## config.mk

```make
export PLATFORM = ihp-sg13g2
export DESIGN_NAME = vga_sync_decoder_flat
export DESIGN_NICKNAME = d
export VERILOG_FILES = /design/src/rtl/vga_sync_decoder_if.sv /design/src/rtl/vga_sync_decoder.sv /design/src/flat_wrapper.sv
export SDC_FILE = /design/constraint.sdc
export NUM_CORES = 1
export LEC_CHECK = 0
export ABC_AREA = 1
export BUFFER_PORTS_ARGS = -buffer_cell sg13g2_buf_2
export CORE_ASPECT_RATIO = 2
export CORE_UTILIZATION = 41
export DETAILED_ROUTE_END_ITERATION = 8
export HOLD_SLACK_MARGIN = 0.15
export SLEW_MARGIN = 5
export SYNTH_ARGS = -nofsm -noshare
export SYNTH_HDL_FRONTEND = slang
export SYNTH_SLANG_ARGS = --single-unit
```

## constraint.sdc

```tcl
create_clock -name clk -period 2 [get_ports clk]
set_clock_uncertainty 0.2 [all_clocks]
set_input_delay 0.2 -clock clk [delete_from_list [all_inputs] [get_ports clk]]
set_output_delay 0.2 -clock clk [all_outputs]
set_load 0.01 [all_outputs]
```

## src/rtl/vga_sync_decoder_if.sv

```systemverilog
// Video timing bus from a VGA timing source: pixel enable, active-low syncs and
// the visible-pixel flag. The source drives the master side; the decoder listens.
interface vga_sync_decoder_if;
  logic pix_en;
  logic hs;
  logic vs;
  logic bright;

  modport master (output pix_en, hs, vs, bright);
  modport slave  (input  pix_en, hs, vs, bright);
endinterface

```

## src/rtl/vga_sync_decoder.sv

```systemverilog
// Decodes a VGA hs/vs/bright stream into pixel coordinates, measures line and
// frame periods, and tracks lock against the nominal H_TOTAL x V_TOTAL geometry.
module vga_sync_decoder #(
  parameter int H_TOTAL     = 800,
  parameter int V_TOTAL     = 525,
  parameter int LOCK_FRAMES = 2
) (
  input  logic                  clk,
  input  logic                  reset_n,
  vga_sync_decoder_if.slave     vid,
  output logic [9:0]            x,
  output logic [9:0]            y,
  output logic                  active,
  output logic                  frame_start,
  output logic                  locked,
  output logic [10:0]           line_len,
  output logic [9:0]            frame_lines,
  output logic [15:0]           err_count
);

  typedef enum logic [1:0] {SEARCH, MEASURE, LOCKED} state_e;

  state_e      state_q, state_d;
  logic        hs_prev_q, hs_prev_d;
  logic        vs_prev_q, vs_prev_d;
  logic [10:0] hcnt_q, hcnt_d;
  logic [9:0]  vcnt_q, vcnt_d;
  logic [10:0] line_len_q, line_len_d;
  logic [9:0]  frame_lines_q, frame_lines_d;
  logic [9:0]  x_q, x_d;
  logic [9:0]  x_next_q, x_next_d;
  logic [9:0]  y_q, y_d;
  logic        line_bright_q, line_bright_d;
  logic        active_q, active_d;
  logic        frame_start_q, frame_start_d;
  logic        hs_seen_q, hs_seen_d;
  logic        vs_seen_q, vs_seen_d;
  logic        frame_ok_q, frame_ok_d;
  logic [15:0] good_cnt_q, good_cnt_d;
  logic [15:0] err_count_q, err_count_d;

  logic        hs_fall;
  logic        vs_fall;
  logic [10:0] line_meas;
  logic [9:0]  frame_meas;
  logic        line_bad;
  logic        frame_good;
  logic [9:0]  x_base;

  assign hs_fall    = vid.pix_en & hs_prev_q & ~vid.hs;
  assign vs_fall    = vid.pix_en & vs_prev_q & ~vid.vs;
  assign line_meas  = (hcnt_q == 11'h7FF) ? 11'h7FF : hcnt_q + 11'd1;
  assign frame_meas = (vcnt_q == 10'h3FF) ? 10'h3FF : vcnt_q + 10'd1;

  // The first line after reset starts at an unknown point, so it is never judged.
  assign line_bad   = hs_fall & hs_seen_q & (line_meas != 11'(H_TOTAL));
  assign frame_good = (frame_meas == 10'(V_TOTAL)) & frame_ok_q & ~line_bad;
  assign x_base     = hs_fall ? 10'd0 : x_next_q;

  always_comb begin
    state_d       = state_q;
    hs_prev_d     = hs_prev_q;
    vs_prev_d     = vs_prev_q;
    hcnt_d        = hcnt_q;
    vcnt_d        = vcnt_q;
    line_len_d    = line_len_q;
    frame_lines_d = frame_lines_q;
    x_d           = x_q;
    x_next_d      = x_next_q;
    y_d           = y_q;
    line_bright_d = line_bright_q;
    active_d      = active_q;
    frame_start_d = 1'b0;
    hs_seen_d     = hs_seen_q;
    vs_seen_d     = vs_seen_q;
    frame_ok_d    = frame_ok_q;
    good_cnt_d    = good_cnt_q;
    err_count_d   = err_count_q;

    if (vid.pix_en) begin
      hs_prev_d = vid.hs;
      vs_prev_d = vid.vs;
      active_d  = vid.bright;

      if (hs_fall) begin
        hcnt_d     = 11'd0;
        line_len_d = line_meas;
        hs_seen_d  = 1'b1;
      end else if (hcnt_q != 11'h7FF) begin
        hcnt_d = hcnt_q + 11'd1;
      end

      // A coincident vs_fall wins over the hs_fall line increment.
      if (vs_fall) begin
        vcnt_d        = 10'd0;
        frame_lines_d = frame_meas;
        frame_start_d = 1'b1;
        vs_seen_d     = 1'b1;
        frame_ok_d    = 1'b1;
      end else begin
        if (hs_fall && vcnt_q != 10'h3FF) vcnt_d = vcnt_q + 10'd1;
        if (line_bad) frame_ok_d = 1'b0;
      end

      if (vid.bright) begin
        x_d      = x_base;
        x_next_d = (x_base == 10'h3FF) ? x_base : x_base + 10'd1;
      end else begin
        x_next_d = x_base;
        if (hs_fall) x_d = 10'd0;
      end

      // y advances only past lines that actually carried visible pixels.
      line_bright_d = hs_fall ? vid.bright : (line_bright_q | vid.bright);
      if (vs_fall) begin
        y_d = 10'd0;
      end else if (hs_fall && line_bright_q && y_q != 10'h3FF) begin
        y_d = y_q + 10'd1;
      end

      case (state_q)
        SEARCH: begin
          if (vs_fall) begin
            state_d    = MEASURE;
            good_cnt_d = 16'd0;
          end
        end
        MEASURE: begin
          if (vs_fall) begin
            if (vs_seen_q && frame_good) begin
              good_cnt_d = good_cnt_q + 16'd1;
              if (good_cnt_q + 16'd1 >= 16'(LOCK_FRAMES)) state_d = LOCKED;
            end else begin
              good_cnt_d = 16'd0;
            end
          end
        end
        LOCKED: begin
          if (line_bad || (vs_fall && vs_seen_q && !frame_good)) begin
            state_d = SEARCH;
            if (err_count_q != 16'hFFFF) err_count_d = err_count_q + 16'd1;
          end
        end
        default: state_d = SEARCH;
      endcase
    end
  end

  always_ff @(posedge clk or negedge reset_n) begin
    if (!reset_n) begin
      state_q       <= SEARCH;
      hs_prev_q     <= 1'b1;
      vs_prev_q     <= 1'b1;
      hcnt_q        <= 11'd0;
      vcnt_q        <= 10'd0;
      line_len_q    <= 11'd0;
      frame_lines_q <= 10'd0;
      x_q           <= 10'd0;
      x_next_q      <= 10'd0;
      y_q           <= 10'd0;
      line_bright_q <= 1'b0;
      active_q      <= 1'b0;
      frame_start_q <= 1'b0;
      hs_seen_q     <= 1'b0;
      vs_seen_q     <= 1'b0;
      frame_ok_q    <= 1'b1;
      good_cnt_q    <= 16'd0;
      err_count_q   <= 16'd0;
    end else begin
      state_q       <= state_d;
      hs_prev_q     <= hs_prev_d;
      vs_prev_q     <= vs_prev_d;
      hcnt_q        <= hcnt_d;
      vcnt_q        <= vcnt_d;
      line_len_q    <= line_len_d;
      frame_lines_q <= frame_lines_d;
      x_q           <= x_d;
      x_next_q      <= x_next_d;
      y_q           <= y_d;
      line_bright_q <= line_bright_d;
      active_q      <= active_d;
      frame_start_q <= frame_start_d;
      hs_seen_q     <= hs_seen_d;
      vs_seen_q     <= vs_seen_d;
      frame_ok_q    <= frame_ok_d;
      good_cnt_q    <= good_cnt_d;
      err_count_q   <= err_count_d;
    end
  end

  assign x           = x_q;
  assign y           = y_q;
  assign active      = active_q;
  assign frame_start = frame_start_q;
  assign locked      = (state_q == LOCKED);
  assign line_len    = line_len_q;
  assign frame_lines = frame_lines_q;
  assign err_count   = err_count_q;

endmodule

```

## src/flat_wrapper.sv

```systemverilog
// flat-port wrapper written by rule: the top's interface ports become plain ports
module vga_sync_decoder_flat 
#(
  parameter int H_TOTAL     = 800,
  parameter int V_TOTAL     = 525,
  parameter int LOCK_FRAMES = 2
)
  (clk, reset_n, x, y, active, frame_start, locked, line_len, frame_lines, err_count, vid_pix_en, vid_hs, vid_vs, vid_bright);
  vga_sync_decoder_if vid_i ();
  input  logic clk;
  input  logic reset_n;
  output logic [9:0] x;
  output logic [9:0] y;
  output logic active;
  output logic frame_start;
  output logic locked;
  output logic [10:0] line_len;
  output logic [9:0] frame_lines;
  output logic [15:0] err_count;
  input wire logic [$bits(vid_i.pix_en)-1:0] vid_pix_en;
  input wire logic [$bits(vid_i.hs)-1:0] vid_hs;
  input wire logic [$bits(vid_i.vs)-1:0] vid_vs;
  input wire logic [$bits(vid_i.bright)-1:0] vid_bright;
  assign vid_i.pix_en = vid_pix_en;
  assign vid_i.hs = vid_hs;
  assign vid_i.vs = vid_vs;
  assign vid_i.bright = vid_bright;
  vga_sync_decoder #(.H_TOTAL(H_TOTAL), .V_TOTAL(V_TOTAL), .LOCK_FRAMES(LOCK_FRAMES)) u_core (.clk(clk), .reset_n(reset_n), .vid(vid_i), .x(x), .y(y), .active(active), .frame_start(frame_start), .locked(locked), .line_len(line_len), .frame_lines(frame_lines), .err_count(err_count));
endmodule
```

After elaboration in Yosys (flattened, before gate mapping)
Index checks and enable logic that the tools add are counted. W data, S select, Z words.

Register bits after elaboration: 114. Input port bits: 6. Word-level logic and storage cells: 106.

Add/sub/neg operators: 6. Order comparisons: 1. Eq/ne operators: 16. Mux-type cells: 28. Bitwise operators: 12. Reduce and logical (&&, ||, !) cells: 25.

Operator list (count): $mux W10 (10); $mux W16 (3); $mux W11 (3); $add A16 B1 Y16 const B (2); $pmux W16 S2 (1); $add A10 B1 Y10 const B (3); $eq A10 B10 Y1 const B (3); $ne A10 B10 Y1 const B (2); $ge A16 B2 Y1 const B (1); $ne A16 B16 Y1 const B (1); $reduce_and A2 Y1 (7); $reduce_bool A2 Y1 (6); $add A11 B1 Y11 const B (1); $eq A11 B11 Y1 const B (1); $ne A11 B10 Y1 const B (1); $ne A11 B11 Y1 const B (1); $mux W2 (5); $ne A2 B1 Y1 const B (5); $and A1 B1 Y1 (8); $reduce_and A4 Y1 (2); $logic_and A1 B1 Y1 (6); $pmux W2 S3 (1); $reduce_and A6 Y1 (1); $mux W1 (5); 7 further kinds (9).

Logic depth before layout (Yosys ltp)
Depth after elaboration: 11. Mapped depth: 19.

Worst setup path after synthesis
No wires, ideal clock.

Path type: reg2reg. From: reg u_core.err_count_q[0], in the netlist u_core.err_count[0]. To: reg u_core.err_count_q[4], in the netlist u_core.err_count[4]. Setup time: 0.125 ns. Arrival: 1.621 ns. Path slack: 0.055 ns. Stages on the path, launching flop included: 20. Period minus slack after synthesis: 1.945 ns. Cells stage by stage: dfrbpq_1 nand2_2 nor2_1 nand2_2 nor2b_2 nand2_2 nor2_1 nand2_1 nor2_1 nand2_2 nor2_1 nand2_2 nor2b_2 nand2_2 nor2_1 nand2_2 nand2_2 buf_4 nor2_1 xor2_1.

Cells in the longest elaborated chain, start to end: 2. Elaborated cells between the ends (all ways): 3.

Ends and longest elaborated chain: start, declared (RTL line vga_sync_decoder.sv:40) `logic [15:0] err_count_q, err_count_d;`; start signal, assigned (RTL line vga_sync_decoder.sv:187) `err_count_q <= err_count_d;`; parallel branches: the longest is 2 deep, another holds $add A16 B1 Y16.

Parallel ways; which one is timed is not known. A chain may end at the register's enable or synchronous reset.

Final worst setup path
From: reg u_core.vcnt_q[2]. To: reg u_core.err_count_q[8], in the netlist u_core.err_count[8].

Cells in the longest elaborated chain, start to end: 9. Elaborated cells between the ends (all ways): 10.

Ends and longest elaborated chain: start, declared (RTL line vga_sync_decoder.sv:27) `logic [9:0] vcnt_q, vcnt_d;`; start signal, assigned (RTL line vga_sync_decoder.sv:174) `vcnt_q <= vcnt_d;`; $add A10 B1 Y10 / $eq A10 B10 Y1 (equally long branches) (RTL line vga_sync_decoder.sv:53) `assign frame_meas = (vcnt_q == 10'h3FF) ? 10'h3FF : vcnt_q + 10'd1;`; $mux W10 (*) (RTL line vga_sync_decoder.sv:53); $eq A10 B10 Y1 (*) (RTL line vga_sync_decoder.sv:57) `assign frame_good = (frame_meas == 10'(V_TOTAL)) & frame_ok_q & ~line_bad;`; $and A1 B1 Y1 (*) (2 in series) (RTL line vga_sync_decoder.sv:57); $logic_not A1 Y1 (*) (RTL line vga_sync_decoder.sv:139) `if (line_bad || (vs_fall && vs_seen_q && !frame_good)) begin`; $logic_and A1 B1 Y1 (*) (RTL line vga_sync_decoder.sv:139); $logic_or A1 B1 Y1 (*) (RTL line vga_sync_decoder.sv:139); $reduce_and A4 Y1 (no line) (*).

Mark *: on every way between the ends. The rest lies on a longest branch, timed or not.

==> impl_metrics.sql <==
INSERT INTO impl_metrics (metric_group, metric, value, unit) VALUES
('global_route', 'grt_max_degree', '17', ''),
('worst_setup_path', 'timing.reg2reg.worst_path_depth', '17', ''),
('die', 'die_w', '146.1', 'um'),
('global_route', 'track_usage', '8.076', '%'),
('placed_design', 'portBuffers', '65', ''),
('layout', 'final_layout_size_suffix_gt1_share', '20.35', '%'),
('worst_setup_path', 'path_cells', 'nand3_1 -> nor3_2 -> buf_2 -> nand3_1 -> buf_1 -> nand2b_1 -> nand2_2 -> nand2_1 -> nor2_1 -> nand3_1 -> nand2_1 -> nand2_2 -> and2_2 -> nand2_2 -> buf_8 -> nor2_1 -> xnor2_1', ''),
('outcome', 'run_status', 'complete, but fails checks', ''),
('logic_synthesis', 'synth-seq-area-share', '55.15', '%'),
('drt', 'drc', '0', ''),
('worst_setup_path', 'cp-start-kind', 'register', ''),
('die', 'floorplan.initialDensity', '41.84', '%'),
('layout', 'ant_diodes', '0', ''),
('timing', 'maxSlewHeadroom', '86.78', '%'),
('logic_synthesis', 'yosys-top-cells-area', 'sg13g2_dfrbpq_1 55%, sg13g2_nand2_1 6.4%, sg13g2_inv_1 5.4%', ''),
('global_route', 'global_route.overflow_total', '0', ''),
('worst_setup_path', 'worst_r2r_endpoint', 'u_core.err_count[8]', ''),
('worst_setup_path', 'timing.setup.critical_path_class', 'reg2reg', ''),
('cts', 'cts_tree', 'built', ''),
('timing', 'finalSetupViolCount', '1', ''),
('timing', 'worst-slew-pin-transition', '0.3314', 'ns'),
('worst_setup_path', 'crit_path_max_fanout', '7', ''),
('worst_setup_path', 'crit_cells', '17', ''),
('drt', 'amount_of_wire_on_metal3_after_detailed_routing', '7982', 'um'),
('pwr', 'p_leak', '708.9', 'nW'),
('pwr', 'peakVddDrop', '7.847', 'mV'),
('global_route', 'grt_antenna_before_repair', '0', ''),
('die', 'rows', '58', ''),
('drt', 'route.vias.total', '5444', ''),
('cts', 'worst_setup_hold_path_clk_slew', '0.02', 'ns'),
('die', 'core_area', '0.02420', 'mm^2'),
('die', 'total_number_of_tap_cells', '0', ''),
('outcome', 'failing_checks', 'fanout limit, setup timing', ''),
('logic_synthesis', 'syn_inst', '644', ''),
('die', 'fp.dieH', '257.3', 'um'),
('timing', 'number_of_hold_violations_in_the_final_report', '0', ''),
('cts', 'clock_buffers_created_by_tritoncts', '49', ''),
('layout', 'finalCoreUtilization', '60.93', '%'),
('job', 'max_cap_violations', '0', ''),
('drt', 'post_drt_via_cell_ratio', '5.683', ''),
('worst_setup_path', 'critPathMaxStageDelay', '0.18', 'ns'),
('placed_design', 'gpl.final_weighted_congestion', '0.5083', ''),
('hold_path', 'hold_class', 'reg2reg', ''),
('worst_setup_path', 'setup.worst_path.end', 'u_core.err_count[8]', ''),
('worst_setup_path', 'worst_ep_arrival_time', '2.03', 'ns'),
('worst_setup_path', 'ff2ff_setup_slack', '-0.0003', 'ns'),
('drt', 'detail-route-antenna-nets', '0', ''),
('logic_synthesis', 'number_of_storage_elements_in_the_synthesis_netlist', '114', ''),
('drt', 'wirelength_metal2', '13240', 'um'),
('worst_setup_path', 'crit_family', 'simple AND/OR/NAND/NOR gates', ''),
('cts', 'worstSkewPairLatency', '0.36', 'ns'),
('die', 'die_ar', '0.03760', 'mm^2'),
('drt', 'routed_wirelength', '22420', 'um'),
('drt', 'first_iter_violations', '391', ''),
('timing', 'post-route-min-period', '2.000', 'ns'),
('worst_setup_path', 'critical_path_buf_inv_count', '3', ''),
('logic_synthesis', 'synth.lib_cells_used.distinct', '26', ''),
('cts', 'cts-htree-levels', '5', ''),
('timing', 'final_min_period_over_clock_period', '100.0', '%'),
('timing', 'timing.hold.ws', '0.1525', 'ns'),
('worst_setup_path', 'timing.critical_path.from', 'u_core.vcnt_q[2]', ''),
('layout', 'fin_area', '0.01475', 'mm^2'),
('worst_setup_path', 'worst-endpoint-required', '2.03', 'ns'),
('timing', 'fanout_violations', '1', ''),
('timing', 'setup_ws', '-0.0003135', 'ns'),
('placed_design', 'detailed_place_hpwl', '14580', 'um'),
('global_route', 'wire_length_of_the_first_global_routing_pass', '35300', 'um'),
('drt', 'routed-wl-metal4', '1199', 'um'),
('worst_setup_path', 'ff_to_ff_start', 'u_core.vcnt_q[2]', ''),
('logic_synthesis', 'synth_fp_nets', '650', ''),
('timing', 'slew_violations', '0', '');
-- cells in the mapped netlist, drive strengths merged --
library cell,count
xnor2,29
inv,100
nand3b,4
nand4,15
xor2,8
or3,1
nand2,99
nor2b,14
nand2b,6
nand3,39
nor2,71
a22oi,17
nor3,18
nor4,2
a21oi,16
o21ai,60
buf,18
a21o,8
dfrbpq,114
and2,5
-- how the worst min path moves through the flow --
stage                                  endpoint  slack (ns)  cells past startpoint                   from
after CTS                           u_core.x[2]        0.16                      2     u_core.x_next_q[2]
after global routing      u_core.good_cnt_q[10]        0.18                      2  u_core.good_cnt_q[10]
after global placement              u_core.x[0]        0.08                      2            u_core.x[0]
final                          u_core.hcnt_q[4]        0.15                      2       u_core.hcnt_q[4]
after floorplan                u_core.hs_seen_q        0.07                      2       u_core.hs_seen_q
after detailed placement            u_core.x[7]        0.08                      2            u_core.x[7]
-- cell usage in the layout, fill, tap and decap left out, drive strengths merged --
cell type    synthesis  final
nor2b               14     14
nand3b               4      4
a22oi               17     17
xor2                 8      8
o21ai               60     60
inv                100    114
nor2                71     71
and2                 5      5
dlygate4sd2          0      1
nand2               99     99
nor4                 2      2
or3                  1      1
nand4               15     15
a21o                 8      8
dlygate4sd3          0     95
dfrbpq             114    114
nor3                18     18
a21oi               16     16
nand2b               6      6
buf                 18    222
nand3               39     39
xnor2               29     29
-- tightest hold or removal path, stage by stage, from the launching register on --
cell and delay [ns]:
sg13g2_dfrbpq_1 0.18, sg13g2_inv_1 0.06, sg13g2_o21ai_1 0.07
-- through the flow --
step	total power [W]	setup slack, ns	TNS, ns	instances
after global placement	0.004277	0.04978	0	768
after global routing	0.008251	-0.1593	-4.120	958
after floorplan	0.003963	0.05482	0	644
after detailed placement	0.004311	-0.03609	-0.2172	768
after CTS	0.007922	-0.006879	-0.007218	931
final	0.007981	-0.0003135	-0.0003135	958
-- timing repair --
item,in CTS,in global routing
hold buffers,95,1
hold endpoints to repair,117,1
setup endpoints to repair,17,43
resized for setup,9,47
setup buffers,5,27
pin swaps,9,23
-- where the power goes --
group          switching, W  internal [W]
combinational      0.000517      0.000590
sequential        0.0000987       0.00343
clock              0.000956       0.00239
total               0.00157       0.00641
-- sequential cells by signal, indices dropped and copies added (netlist names), 2 cells and up --
| register | flops |
|---|---|
| u_core.line_len | 11 |
| u_core.state_q | 2 |
| u_core.y | 10 |
| u_core.hcnt_q | 11 |
| u_core.x | 10 |
| u_core.good_cnt_q | 16 |
| u_core.err_count | 16 |
| u_core.frame_lines | 10 |
| u_core.x_next_q | 10 |
| u_core.vcnt_q | 10 |
-- layer usage --
layer	up-vias	share of wire [%]	GRT usage, %
Metal5	-	0	0
Metal4	0	5.3	0.3818
Metal3	174	36	10.16
Metal2	2474	59	23.53
Metal1	2796	-	-
-- logic make-up after synthesis --
kind of cell / count (synthesis) / synth area share [%]
flops: 114 / 55.15
buf+inv: 118 / 7.041
xor+xnor: 37 / 5.303
simple gates: 274 / 22.88
compound gates: 101 / 9.632
-- final cells by class --
type	instances	area, um^2
Multi-Input combinational cell	412	3964
Timing Repair Buffer	269	3065
Clock buffer	49	1504
Fill cell	1265	9457
Inverter	100	544.3
Clock inverter	14	76.20
Sequential cell	114	5594
Note: power is estimated with default switching activity, not from simulation.
